**config.mk**
```make
export PLATFORM = ihp-sg13g2
export DESIGN_NAME = uart_rx_os
export DESIGN_NICKNAME = d
export VERILOG_FILES = /design/src/rtl/uart_pkg.sv /design/src/rtl/uart_sync2.sv /design/src/rtl/uart_rx_os.sv
export SDC_FILE = /design/constraint.sdc
export NUM_CORES = 1
export LEC_CHECK = 0
export BUFFER_PORTS_ARGS = -buffer_cell sg13g2_buf_2
export CELL_PAD_IN_SITES_DETAIL_PLACEMENT = 0
export CELL_PAD_IN_SITES_GLOBAL_PLACEMENT = 1
export CORE_MARGIN = 20
export CORE_UTILIZATION = 49
export DETAILED_ROUTE_END_ITERATION = 8
export GPL_TIMING_DRIVEN = 0
export PLACE_DENSITY_LB_ADDON = 0.1
export SKIP_LAST_GASP = 1
export SYNTH_ARGS = -nofsm -noshare
export SYNTH_HDL_FRONTEND = slang
export SYNTH_SLANG_ARGS = --single-unit
```
**constraint.sdc**
```tcl
create_clock -name clk -period 1.4 [get_ports clk]
set_clock_uncertainty 0.15 [all_clocks]
set_input_delay 0.21 -clock clk [delete_from_list [all_inputs] [get_ports clk]]
set_output_delay 0.21 -clock clk [all_outputs]
set_load 0.01 [all_outputs]
```
**src/rtl/uart_pkg.sv**
```systemverilog
// Shared definitions for the UART receive/transmit slice.
package uart_pkg;

  typedef enum logic [2:0] {
    IDLE,
    START,
    DATA,
    PARITY,
    STOP,
    BREAK
  } uart_state_t;

  localparam int unsigned OVERSAMPLE = 16;
  localparam int unsigned MID_SAMPLE = 7;

endpackage

```
**src/rtl/uart_sync2.sv**
```systemverilog
// Two-flop synchronizer for asynchronous single-bit inputs.
module uart_sync2 #(
  parameter logic RST_VAL = 1'b1
) (
  input  logic clk,
  input  logic rst_n,
  input  logic i_d,
  output logic o_q
);

  logic r_meta;
  logic r_sync;

  // Two-stage resynchronisation; both stages reset to the line's idle level.
  always_ff @(posedge clk or negedge rst_n) begin
    if (!rst_n) begin
      r_meta <= RST_VAL;
      r_sync <= RST_VAL;
    end else begin
      r_meta <= i_d;
      r_sync <= r_meta;
    end
  end

  assign o_q = r_sync;

endmodule

```
**src/rtl/uart_rx_os.sv**
```systemverilog
// 16x-oversampling UART receiver: start/data/parity/stop recovery with
// one-cycle valid strobe and held parity/framing error flags.
module uart_rx_os
  import uart_pkg::*;
#(
  parameter int unsigned CLK_DIV    = 27,
  parameter int unsigned DATA_BITS  = 8,
  parameter int unsigned PARITY_EN  = 1,
  parameter int unsigned PARITY_ODD = 0
) (
  input  logic                 clk,
  input  logic                 rst_n,
  input  logic                 rx,
  output logic [DATA_BITS-1:0] data_out,
  output logic                 valid,
  output logic                 rx_busy,
  output logic                 parity_err,
  output logic                 frame_err
);

  localparam int unsigned DW = (CLK_DIV > 1) ? $clog2(CLK_DIV) : 1;

  uart_state_t          r_state;
  uart_state_t          w_state_nx;
  logic                 w_rx_s;
  logic [DW-1:0]        r_div;
  logic [3:0]           r_smp;
  logic [2:0]           r_bit;
  logic [DATA_BITS-1:0] r_shift;
  logic                 r_par;
  logic                 r_par_ok;
  logic [DATA_BITS-1:0] r_data;
  logic                 r_valid;
  logic                 r_perr;
  logic                 r_ferr;
  logic                 w_tick;
  logic                 w_mid;
  logic                 w_centre;
  logic                 w_last_bit;

  uart_sync2 #(
    .RST_VAL(1'b1)
  ) u_sync (
    .clk  (clk),
    .rst_n(rst_n),
    .i_d  (rx),
    .o_q  (w_rx_s)
  );

  assign w_tick     = (r_state != IDLE) && (r_div == DW'(CLK_DIV - 1));
  assign w_mid      = w_tick && (r_smp == 4'(MID_SAMPLE));
  assign w_centre   = w_tick && (r_smp == 4'(OVERSAMPLE - 1));
  assign w_last_bit = (r_bit == 3'(DATA_BITS - 1));

  // State register.
  always_ff @(posedge clk or negedge rst_n) begin
    if (!rst_n) begin
      r_state <= IDLE;
    end else begin
      r_state <= w_state_nx;
    end
  end

  // Next-state logic: start qualification at mid start bit, then one
  // sample per bit centre; a low stop bit parks in BREAK until the line rises.
  always_comb begin
    w_state_nx = r_state;
    case (r_state)
      IDLE:   if (!w_rx_s) w_state_nx = START;
      START:  if (w_mid) w_state_nx = w_rx_s ? IDLE : DATA;
      DATA:   if (w_centre && w_last_bit) w_state_nx = (PARITY_EN != 0) ? PARITY : STOP;
      PARITY: if (w_centre) w_state_nx = STOP;
      STOP:   if (w_centre) w_state_nx = w_rx_s ? IDLE : BREAK;
      BREAK:  if (w_rx_s) w_state_nx = IDLE;
      default: w_state_nx = IDLE;
    endcase
  end

  // Oversample divider and sample counter; both parked at zero in IDLE so
  // counting is aligned to the detected start edge.
  always_ff @(posedge clk or negedge rst_n) begin
    if (!rst_n) begin
      r_div <= '0;
      r_smp <= '0;
    end else begin
      if (r_state == IDLE || w_tick) r_div <= '0;
      else                           r_div <= r_div + 1'b1;

      if (r_state == IDLE || (r_state == START && w_mid)) r_smp <= '0;
      else if (w_tick)                                    r_smp <= r_smp + 1'b1;
    end
  end

  // Datapath: shift data LSB first, accumulate parity, and publish the
  // frame together with its error flags on the stop-bit sample.
  always_ff @(posedge clk or negedge rst_n) begin
    if (!rst_n) begin
      r_bit    <= '0;
      r_shift  <= '0;
      r_par    <= 1'b0;
      r_par_ok <= 1'b1;
      r_data   <= '0;
      r_valid  <= 1'b0;
      r_perr   <= 1'b0;
      r_ferr   <= 1'b0;
    end else begin
      r_valid <= 1'b0;
      case (r_state)
        START: begin
          if (w_mid) begin
            r_bit <= '0;
            r_par <= 1'b0;
          end
        end
        DATA: begin
          if (w_centre) begin
            r_shift <= {w_rx_s, r_shift[DATA_BITS-1:1]};
            r_par   <= r_par ^ w_rx_s;
            r_bit   <= r_bit + 1'b1;
          end
        end
        PARITY: begin
          if (w_centre) r_par_ok <= ~(r_par ^ w_rx_s ^ 1'(PARITY_ODD));
        end
        STOP: begin
          if (w_centre) begin
            r_data  <= r_shift;
            r_perr  <= (PARITY_EN != 0) & ~r_par_ok;
            r_ferr  <= ~w_rx_s;
            r_valid <= 1'b1;
          end
        end
        default: ;
      endcase
    end
  end

  assign data_out   = r_data;
  assign valid      = r_valid;
  assign parity_err = r_perr;
  assign frame_err  = r_ferr;
  assign rx_busy    = (r_state != IDLE);

endmodule

```
### Word level (Yosys, flattened, before mapping)

Index checks and enable logic that the tools add are counted.
W data, S select, Z words.

* bits in registers: 38
* latch bits: 0
* memory bits (writable): 0
* ROM bits: 0
* bits of input ports: 3
* output and inout port bits: 12
* word-level logic and storage cells: 72
* memories kept: 0

* add/sub/neg operators: 3
* $mul: 0
* div/mod/pow operators: 0
* order comparisons: 0
* equality and inequality tests: 16
* shift operators: 0
* multiplexer cells: 20
* bitwise operators: 4
* reductions and logical operators: 16

Operators by type and width (count)
* $mux W3: 9
* $pmux W3 S6: 1
* $ne A2 B2 Y1 const B: 6
* $eq A3 B3 Y1 const B: 3
* $mux W4: 2
* $eq A3 B2 Y1 const B: 2
* $pmux W3 S2: 1
* $reduce_and A2 Y1: 3
* $reduce_and A6 Y1: 1
* $add A5 B1 Y5 const B: 1
* $eq A5 B5 Y1 const B: 1
* $logic_and A1 B1 Y1: 5
* $mux W5: 1
* $add A4 B1 Y4 const B: 1
* $eq A4 B3 Y1 const B: 1
* $eq A4 B4 Y1 const B: 1
* $mux W1: 4
* $reduce_bool A2 Y1: 2
* $add A3 B1 Y3 const B: 1
* $eq A3 B1 Y1 const B: 1
* $logic_not A3 Y1: 1
* $not A1 Y1: 3
* $reduce_and A3 Y1: 1
* $reduce_bool A3 Y1: 1
* other kinds (5): 6

### Depth between registers and ports, before layout

Gate-level depths: netlist of run 1.

* word-level depth: 6
* mapped depth: 6

### Modules after synthesis

A second synthesis of run 1 with hierarchy kept.

* cell total of the unflattened synthesis: 159
* area total of the unflattened synthesis: 3180.6 sq um

By module, submodules not included
* uart_rx_os: instances 1, cells an instance 155, area an instance 3068.1 sq um
* uart_sync2: instances 1, cells an instance 4, area an instance 112.5 sq um

### Worst setup path after synthesis of run 1

OpenSTA, ideal clock, no wires.

* kind: flip-flop to flip-flop
* start: reg r_div[0]
* end: reg r_ferr, in the netlist frame_err
* library setup time: 122 ps
* arrival time: 935 ps
* required time: 1128 ps
* slack: 193 ps
* stages on the path, launching flop included: 7
* path buffers: 2
* period minus slack after synthesis: 1207 ps
* path through: dfrbpq_1 buf_8 or2_1 or4_1 nor2_2 buf_8 mux2_1

* cells in the longest elaborated chain, start to end: 4

RTL lines
* start, declared: RTL line uart_rx_os.sv:26 `logic [DW-1:0] r_div;`
* start signal, assigned: RTL line uart_rx_os.sv:87 `else r_div <= r_div + 1'b1;`
* $eq A5 B5 Y1: RTL line uart_rx_os.sv:50 `assign w_tick = (r_state != IDLE) && (r_div == DW'(CLK_DIV - 1));`
* $logic_and A1 B1 Y1: RTL line uart_rx_os.sv:50
* $logic_and A1 B1 Y1: RTL line uart_rx_os.sv:52 `assign w_centre = w_tick && (r_smp == 4'(OVERSAMPLE - 1));`
* $reduce_and A2 Y1 (no source line)
* end signal, assigned: RTL line uart_rx_os.sv:129 `r_ferr <= ~w_rx_s;`
* end, declared: RTL line uart_rx_os.sv:35 `logic r_ferr;`

Every way passes these cells.
A chain may end at the register's enable or synchronous reset.

### Final worst setup path of run 1

* start: reg r_smp[0]
* end: reg r_state[1]

* cells in the longest elaborated chain, start to end: 5
* elaborated cells on any way between the ends: 10
* those cells by class: eq/ne: 6; reduce/logical: 4

RTL lines
* start, declared: RTL line uart_rx_os.sv:27 `logic [3:0] r_smp;`
* start signal, assigned: RTL line uart_rx_os.sv:90 `else if (w_tick) r_smp <= r_smp + 1'b1;`
* $eq A4 B4 Y1: RTL line uart_rx_os.sv:52
* $logic_and A1 B1 Y1: RTL line uart_rx_os.sv:52
* $logic_and A1 B1 Y1: RTL line uart_rx_os.sv:71 `DATA: if (w_centre && w_last_bit) w_state_nx = (PARITY_EN != 0) ? PARITY : STOP;`
* $ne A2 B2 Y1 (no source line)
* $reduce_and A6 Y1 (no source line) (*)
* end signal, assigned: RTL line uart_rx_os.sv:60 `r_state <= w_state_nx;`
* end, declared: RTL line uart_rx_os.sv:23 `uart_state_t r_state;`

Mark *: on every way between the ends. The rest lies on a longest branch, timed or not.

==> results.py, run 1 <==
metrics = {
    "clock_tree": {
        "clock_sinks": 38,
        "clkTransAtPathRegs_ns": 0.04,
        "cts_tree": "built",
        "cts_inserted_buffers": 9,
        "clk_latency_ns": 0.22,
        "cts.htree.levels": 3,
        "clock_path_buffers": 2,
        "cts_root_buffer": "buf_4",
    },
    "detailed_routing": {
        "postRouteAntennaNets": 0,
        "routed_wl_um": 5315,
        "wl_per_cell_um": 25.19,
        "viasPerCell": 6.308,
        "drtPass1Iterations": 4,
        "drt_iter0_markers": 75,
        "vias": 1331,
        "drcViolationCount": 0,
    },
    "logic_synthesis": {
        "ys_types": 32,
        "syn-num-nets": 166,
        "syn_area_um2": 3286,
        "netlist_instances": 163,
        "synth_seq_area_share": 0.5666,
        "syn_avg_cell_area_um2": 20.16,
        "ys.warnings.count": 1,
        "ys.flop_type": "dfrbpq_1",
        "ys_ff_latch": 38,
    },
    "worst_setup_path": {
        "worst_setup_path_end_kind": "flip-flop",
        "r2r_slack_ns": 0.05,
        "crit_buf_inv": 2,
        "cp_slowest_cell": "dfrbpq_1",
        "crit_type": "flip-flop to flip-flop",
        "critPathTopFamily": "simple AND/OR/NAND/NOR gates",
        "crit_required_ns": 1.33,
        "worstSetupStartpointType": "flip-flop",
        "cp_slowest_stage_delay_ns": 0.24,
        "path_cells": "nand4_1, buf_1, nor3_2, buf_2, nand3_1, a221oi_1",
        "arrival_ns": 1.28,
        "cp_max_fo": 5,
    },
    "global_route": {
        "grt_max_degree": 9,
        "grt_use_total": 0.05422,
        "grtUsagemetal4": 0.003253,
        "overflow": 0,
        "grt_pass1_vias": 1385,
        "grt_pass1_wl_um": 8640,
        "busiest_layer": "Metal2",
        "use_metal2": 0.1386,
        "use_metal3": 0.08220,
        "antenna_found_initial": 0,
    },
    "final_layout": {
        "diodes": 0,
        "mostFrequentLayoutCell": "dfrbpq_1",
        "drive_gt1_frac": 0.2133,
        "syn2layout_area_growth_pct": 14.85,
        "final_cell_mix": "dfrbpq_1, buf_2, mux2_1",
        "fin_nets": 214,
    },
    "placement": {
        "dp_slack_ns": -0.1940,
        "place_congestion": 0.4730,
        "hpwl_um": 3726,
        "port_buffers": 14,
    },
    "floorplan": {
        "boundaryPins": 15,
        "core_um2": 6169,
        "start_util": 0.5326,
        "die_w_um": 121.9,
        "rows": 20,
        "die-area_um2": 14860,
        "tap_cells": 0,
        "die_h_um": 121.9,
    },
    "pwr": {
        "power_leakage_nw": 169.9,
        "ir_drop_v": 0.004817,
        "powerDensity_nw_per_um2": 629.2,
    },
    "sta": {
        "fin_ws_ns": 0.05058,
        "drv_fanout": 0,
        "maxSlewViolCount": 0,
        "setup_viol": 0,
        "worst_pin_slew_ns": 0.3820,
        "hold_slack_ns": 0.04636,
        "maxSlewHeadroom": 0.8476,
        "finalCriticalPeriod_ns": 1.349,
        "fmax_mhz": 741.1,
        "min_period_over_period": 0.9639,
        "final-hold-violation-count": 0,
    },
    "outcome": {
        "outcome": "complete, no violations",
    },
    "hold_path": {
        "hold_class": "flip-flop to flip-flop",
    },
    "flow_run": {
        "maxCapViolCount": 0,
    },
}
==> per-stage QoR <==
step	power, mW	TNS, ns	util	instance area [um2]	cells
floorplan	1.819	0	-	3286	163
global placement	1.871	0	0.5532	3413	177
detailed placement	1.895	-1.505	0.5674	3500	189
CTS	2.381	0	0.5991	3696	204
global route	2.461	-0.02896	0.6118	3774	211
finish	2.374	0	0.6118	3774	211
==> repair_timing <==
action / CTS / global route
endpoints found under the setup margin: 9 / 22
gates resized for setup: 4 / 8
setup buffers: 3 / 7
pin swaps: 3 / 7
endpoints found under the hold margin: 1 / 0
hold buffers: 1 / 0
==> final cells by class <==
class | instances | area [um2]
plain buffers | 7 | 101.6
clock buffers | 9 | 130.6
clock inverters | 2 | 10.89
fillers | 317 | 2395
inverters | 8 | 43.55
multi-input cells | 110 | 1294
flip-flops and latches | 38 | 1865
repair buffers | 37 | 328.4
==> worst register-to-register path, stage by stage, from the launching register on <==
cell,delay [ns]
dfrbpq_1,0.24
nand4_1,0.17
buf_1,0.11
nor3_2,0.18
buf_2,0.14
nand3_1,0.09
a221oi_1,0.13
==> cell usage after synthesis, types with 3 or more instances <==
library cell  number  area, um2
dfrbpq_1          38       1862
mux2_1            19      344.7
nor2_1            13      94.35
nand4_1            9      97.98
inv_1              8      43.55
o21ai_1            7      63.50
nand2_1            6      43.55
nand3_1            6      54.43
and2_1             5      45.36
nor2b_1            4      36.29
xnor2_1            4      58.06
a221oi_1           3      43.55
and3_1             3      38.10
nand3b_1           3      38.10
nor2_2             3      32.66
nor3_1             3      27.22
nor4_1             3      32.66
or2_1              3      27.22
xor2_1             3      43.55
==> cells by family after synthesis <==
family,synth area share
buffers and inverters,0.04418
AND/OR/NAND/NOR,0.2049
AO/OA/AOI/OAI,0.04857
flip-flops,0.5666
XOR/XNOR,0.03092
multiplexers,0.1049
==> per-layer routing <==
metal / part of all wire / wire [um]
Metal5: 0 / 0
Metal4: 0.029 / 154
Metal3: 0.42 / 2253
Metal2: 0.55 / 2907
==> path summary, 6_finish.rpt <==
check,start,to,cells past startpoint
hold / removal,u_sync.r_meta$_DFF_PN1_,u_sync.o_q$_DFF_PN1_,0
setup / recovery,r_smp[0]$_DFFE_PN0P_,r_state[1]$_DFFE_PN0P_,6
setup reg to reg,r_smp[0]$_DFFE_PN0P_,r_state[1]$_DFFE_PN0P_,6
max in group asynchronous,rst_n,r_div[0]$_DFF_PN0_,4
min in group asynchronous,rst_n,r_shift[6]$_DFFE_PN0P_,2
hold reg to reg,u_sync.r_meta$_DFF_PN1_,u_sync.o_q$_DFF_PN1_,0
==> power by group <==
part	total, mW	switching [mW]	internal [mW]
clock	0.479	0.240	0.240
combinational	0.254	0.136	0.118
sequential	1.64	0.0627	1.58
total	2.37	0.438	1.94
==> flip-flops by register name, summed over array words and instances (netlist names) <==
register	count
data_out	8
r_shift	8
r_div	5
r_smp	4
r_bit	3
r_state	3
frame_err	1
parity_err	1
r_par	1
r_par_ok	1
u_sync.o_q	1
u_sync.r_meta	1
valid	1
No activity file was read; power rests on OpenSTA's default activity.
==> run 2: changes to the inputs <==
Settings changed: SETUP_SLACK_MARGIN from default to 0.3, SKIP_LAST_GASP 1 to default.
==> results.py, run 2 (same netlist as run 1, synthesis figures left out) <==
metrics = {
    "detailed_routing": {
        "drcViolationCount": 0,
        "vias": 1494,
        "drt_iter0_markers": 95,
        "drtPass1Iterations": 4,
        "routed_wl_um": 5834,
        "viasPerCell": 6.098,
        "wl_per_cell_um": 23.81,
        "postRouteAntennaNets": 0,
    },
    "floorplan": {
        "rows": 20,
        "start_util": 0.5326,
        "die-area_um2": 14860,
        "core_um2": 6169,
        "tap_cells": 0,
        "boundaryPins": 15,
        "die_w_um": 121.9,
        "die_h_um": 121.9,
    },
    "clock_tree": {
        "clock_path_buffers": 2,
        "clkTransAtPathRegs_ns": 0.04,
        "clk_latency_ns": 0.23,
        "clock_sinks": 38,
        "cts_inserted_buffers": 9,
        "cts_root_buffer": "buf_4",
        "cts_tree": "built",
        "cts.htree.levels": 3,
    },
    "hold_path": {
        "hold_class": "flip-flop to flip-flop",
        "hold_path_depth": 0,
        "min_from": "u_sync.r_meta$_DFF_PN1_",
        "min_delay_worst_endpoint": "u_sync.o_q$_DFF_PN1_",
    },
    "outcome": {
        "outcome": "complete, no violations",
    },
    "worst_setup_path": {
        "path_cells": "buf_8, or2_1, or4_1, buf_1, buf_8, a221oi_1, or3_1",
        "cp_slowest_cell": "or4_1",
        "arrival_ns": 1.28,
        "r2r_cells": 7,
        "crit_type": "flip-flop to flip-flop",
        "worstSetupStartpointType": "flip-flop",
        "cp_slowest_stage_delay_ns": 0.24,
        "r2r_slack_ns": 0.09,
        "crit_top_cell": "buf_8",
        "cp_max_fo": 4,
        "r2r-start": "r_div[0]$_DFF_PN0_",
        "timing.rr.end": "r_state[0]$_DFFE_PN0P_",
        "worst_setup_path_end_kind": "flip-flop",
        "crit_required_ns": 1.36,
    },
    "sta": {
        "hold_slack_ns": 0.04590,
        "fmax_mhz": 760.7,
        "finalCriticalPeriod_ns": 1.315,
        "setup_viol": 0,
        "final-hold-violation-count": 0,
        "worst_pin_slew_ns": 0.2215,
        "maxSlewHeadroom": 0.9117,
        "drv_fanout": 0,
        "maxSlewViolCount": 0,
        "rsz0062_at_grt": "true",
        "min_period_over_period": 0.9389,
    },
    "global_route": {
        "grt_pass1_wl_um": 9093,
        "antenna_found_initial": 0,
        "grt_pass1_vias": 1501,
        "grt_max_degree": 9,
        "grt_use_total": 0.05620,
        "overflow": 0,
    },
    "placement": {
        "port_buffers": 14,
        "place_congestion": 0.4741,
        "place_area_um2": 3513,
        "hpwl_um": 3633,
    },
    "final_layout": {
        "mostFrequentLayoutCell": "buf_1",
        "n_fill_cell": 286,
        "fin_nets": 244,
        "syn2layout_area_growth_pct": 30.26,
        "diodes": 0,
        "drive_gt1_frac": 0.2776,
        "final_cell_mix": "buf_1, dfrbpq_1, buf_2",
        "final_cell_area_um2": 4280,
    },
    "flow_run": {
        "maxCapViolCount": 0,
    },
    "pwr": {
        "power_mw": 2.521,
        "ir_drop_v": 0.008302,
        "powerDensity_nw_per_um2": 589.1,
        "power_leakage_nw": 149.7,
    },
}
[run 2: cell types whose count changed in the layout (fill, tap and decap cells not counted), moves of 2 or more]
cell and delta:
buf_1 +24, buf_16 +3, buf_8 +5, dfrbpq_1 -4, dfrbpq_2 +4, nor3_1 -2
nor3_2 +2, nor4_1 -2, nor4_2 +2
[run 2: critical path: cells and delay by family (launching register included)]
family | cells | cell delay, ns
DFF | 1 | 0.19
buffers and inverters | 3 | 0.25
and+or+nand+nor | 3 | 0.47
AOI/OAI and AO/OA | 1 | 0.13
[run 2: what timing repair did]
item                       in CTS  in global routing
pin swaps                      16                 19
hold buffers                    1                  0
resized for setup              24                 22
hold endpoints to repair        1                  0
setup buffers                  20                 19
setup endpoints to repair      37                 30
[run 2: worst max-delay path by stage]
stage | start | end | slack [ns] | cells past startpoint
floorplan | r_div[0]$_DFF_PN0_ | frame_err$_DFFE_PN0P_ | 0.20 | 6
global placement | r_div[0]$_DFF_PN0_ | data_out[7]$_DFFE_PN0P_ | 0.11 | 6
detailed placement | r_div[4]$_DFF_PN0_ | data_out[7]$_DFFE_PN0P_ | -0.18 | 7
CTS | r_div[0]$_DFF_PN0_ | data_out[7]$_DFFE_PN0P_ | 0.11 | 7
global route | r_div[4]$_DFF_PN0_ | r_state[0]$_DFFE_PN0P_ | 0.02 | 7
finish | r_div[0]$_DFF_PN0_ | r_state[0]$_DFFE_PN0P_ | 0.09 | 7
[run 2: area by class of cell]
type                       instances  area, um2  share of cell area
multi-input combinational        110       1341              0.3133
buffer                             7      125.2             0.02925
inverter                           8      43.55             0.01017
clock buffer                      13      159.7             0.03730
clock inverter                     2      10.89            0.002543
timing repair buffer              67      727.6              0.1700
sequential                        38       1872              0.4375
[run 2: through the flow]
stage / cells / util / TNS, ns / worst slack [ns]
finish: 245 / 0.6938 / 0 / 0.08547
global route: 245 / 0.6938 / 0 / 0.02350
CTS: 226 / 0.6479 / 0 / 0.1126
detailed placement: 190 / 0.5694 / -1.420 / -0.1824
global placement: 177 / 0.5541 / 0 / 0.1092
floorplan: 163 / - / 0 / 0.2016
[run 2: power by group]
part | switching [mW] | total, mW | internal, mW
sequential | 0.0450 | 1.63 | 1.58
combinational | 0.176 | 0.360 | 0.185
clock | 0.262 | 0.534 | 0.272
[run 2: routing by layer]
layer   track usage  vias to the layer above  wire, um
Metal1            -                      769         -
Metal2       0.1422                      692      3190
Metal3      0.08716                       33      2466
Metal4     0.002277                        0       176
Metal5            0                        -         0
==> run 3: changes to the inputs <==
--- a/config.mk
+++ b/config.mk
@@ -11,3 +11,3 @@
 export CORE_MARGIN = 20
-export CORE_UTILIZATION = 49
+export CORE_UTILIZATION = 30
 export DETAILED_ROUTE_END_ITERATION = 8
==> constraint.sdc (replaced) <==
create_clock -name clk -period 1.4 [get_ports clk]
set_clock_uncertainty 0.15 [all_clocks]
set_input_delay 0.14 -clock clk [delete_from_list [all_inputs] [get_ports clk]]
set_output_delay 0.14 -clock clk [all_outputs]
set_load 0.01 [all_outputs]
==> results.py, run 3 (same netlist as run 1, synthesis figures left out) <==
metrics = {
    "worst_setup_path": {
        "crit_required_ns": 1.35,
        "crit_top_cell": "buf_8",
        "path_cells": "buf_8, or2_1, or4_1, buf_4, nor2_2, buf_8, buf_1, mux2_1",
        "crit_type": "flip-flop to flip-flop",
        "cp_slowest_cell": "or4_1",
        "arrival_ns": 1.26,
        "r2r_cells": 8,
        "cp_slowest_stage_delay_ns": 0.21,
        "worstSetupStartpointType": "flip-flop",
        "cp_max_fo": 3,
        "worst_setup_path_end_kind": "flip-flop",
    },
    "floorplan": {
        "die_h_um": 144.7,
        "core_um2": 10240,
        "rows": 26,
        "die-area_um2": 20930,
        "die_w_um": 144.7,
        "tap_cells": 0,
        "boundaryPins": 15,
        "start_util": 0.3210,
    },
    "global_route": {
        "grt_use_total": 0.04149,
        "grt_max_degree": 9,
        "antenna_found_initial": 0,
        "grt_pass1_wl_um": 9691,
        "overflow": 0,
        "grt_pass1_vias": 1532,
    },
    "final_layout": {
        "final_cell_mix": "buf_1, dfrbpq_1, buf_2",
        "final_cell_area_um2": 4324,
        "syn2layout_area_growth_pct": 31.58,
        "stdcell_count": 246,
        "mostFrequentLayoutCell": "buf_1",
        "drive_gt1_frac": 0.3008,
        "diodes": 0,
        "fin_nets": 244,
    },
    "clock_tree": {
        "cts_root_buffer": "buf_4",
        "clk_latency_ns": 0.23,
        "cts_tree": "built",
        "cts_inserted_buffers": 9,
        "cts.htree.levels": 3,
        "clock_sinks": 38,
        "clkTransAtPathRegs_ns": 0.04,
        "clock_path_buffers": 2,
    },
    "detailed_routing": {
        "vias": 1434,
        "wl_metal2_um": 3448,
        "drt_iter0_markers": 79,
        "wl_metal4_um": 56,
        "wl_per_cell_um": 25.17,
        "drtPass1Iterations": 4,
        "drcViolationCount": 0,
        "routed_wl_um": 6192,
        "route.metal3.wl_um": 2687,
        "viasPerCell": 5.829,
        "postRouteAntennaNets": 0,
    },
    "sta": {
        "maxSlewViolCount": 0,
        "drv_fanout": 0,
        "hold_slack_ns": 0.04774,
        "min_period_over_period": 0.9354,
        "worst_pin_slew_ns": 0.2549,
        "rsz0062_at_grt": "true",
        "fin_setup_tns_ns": 0,
        "final-hold-violation-count": 0,
        "fmax_mhz": 763.6,
        "setup_viol": 0,
        "finalCriticalPeriod_ns": 1.310,
        "maxSlewHeadroom": 0.8983,
    },
    "pwr": {
        "power_leakage_nw": 395.0,
        "power_mw": 2.623,
        "powerDensity_nw_per_um2": 606.7,
        "ir_drop_v": 0.003269,
    },
    "placement": {
        "place_congestion": 0.4857,
        "place_area_um2": 3505,
        "hpwl_um": 3860,
        "port_buffers": 14,
        "dp_cells": 189,
    },
    "hold_path": {
        "hold_class": "flip-flop to flip-flop",
        "hold_path_depth": 0,
    },
    "outcome": {
        "outcome": "complete, no violations",
    },
    "flow_run": {
        "maxCapViolCount": 0,
    },
}
==> run 3: stage by stage <==
step,util,setup slack (ns)
after global routing,0.4224,0.02685
after global placement,0.3339,0.07936
after CTS,0.4046,0.1080
final,0.4224,0.09042
after detailed placement,0.3424,-0.1953
after floorplan,-,0.2016
==> run 3: per-layer routing <==
metal	vias up	track usage	share of wire
Metal1	776	-	-
Metal2	644	0.1019	0.56
Metal3	14	0.06798	0.43
Metal4	0	0	0.0090
Metal5	-	0	0
==> run 3: timing repair <==
item | CTS | global route
resized for setup | 34 | 16
setup endpoints to repair | 45 | 37
pin swaps | 19 | 23
hold buffers | 1 | 0
hold endpoints to repair | 1 | 0
setup buffers | 30 | 10
==> run 3: cell type report <==
| class | count | area (um2) |
|---|---|---|
| sequential | 38 | 1872 |
| buffer | 7 | 117.9 |
| timing repair buffer | 67 | 763.9 |
| multi-input combinational | 110 | 1348 |
| clock inverter | 2 | 10.89 |
| inverter | 8 | 43.55 |
| fill | 623 | 5913 |
| clock buffer | 14 | 166.9 |
==> run 3: critical path, delay by kind of cell, from the launching register on <==
family        cells  cell delay, ns
simple gates      3            0.39
buf+inv           4            0.32
flops             1            0.19
mux               1            0.15
==> run 3: path summary, 6_finish.rpt <==
kind	end	slack (ns)	startpoint
max reg2reg	frame_err$_DFFE_PN0P_	0.09	r_div[0]$_DFF_PN0_
max in group asynchronous	r_shift[4]$_DFFE_PN0P_	0.41	rst_n
min	u_sync.o_q$_DFF_PN1_	0.05	u_sync.r_meta$_DFF_PN1_
max	frame_err$_DFFE_PN0P_	0.09	r_div[0]$_DFF_PN0_
min in group asynchronous	r_smp[2]$_DFFE_PN0P_	0.09	rst_n
min reg2reg	u_sync.o_q$_DFF_PN1_	0.05	u_sync.r_meta$_DFF_PN1_
==> run 3: power by group <==
part	switching (mW)	internal, mW
combinational	0.202	0.240
sequential	0.0497	1.58
clock	0.267	0.280
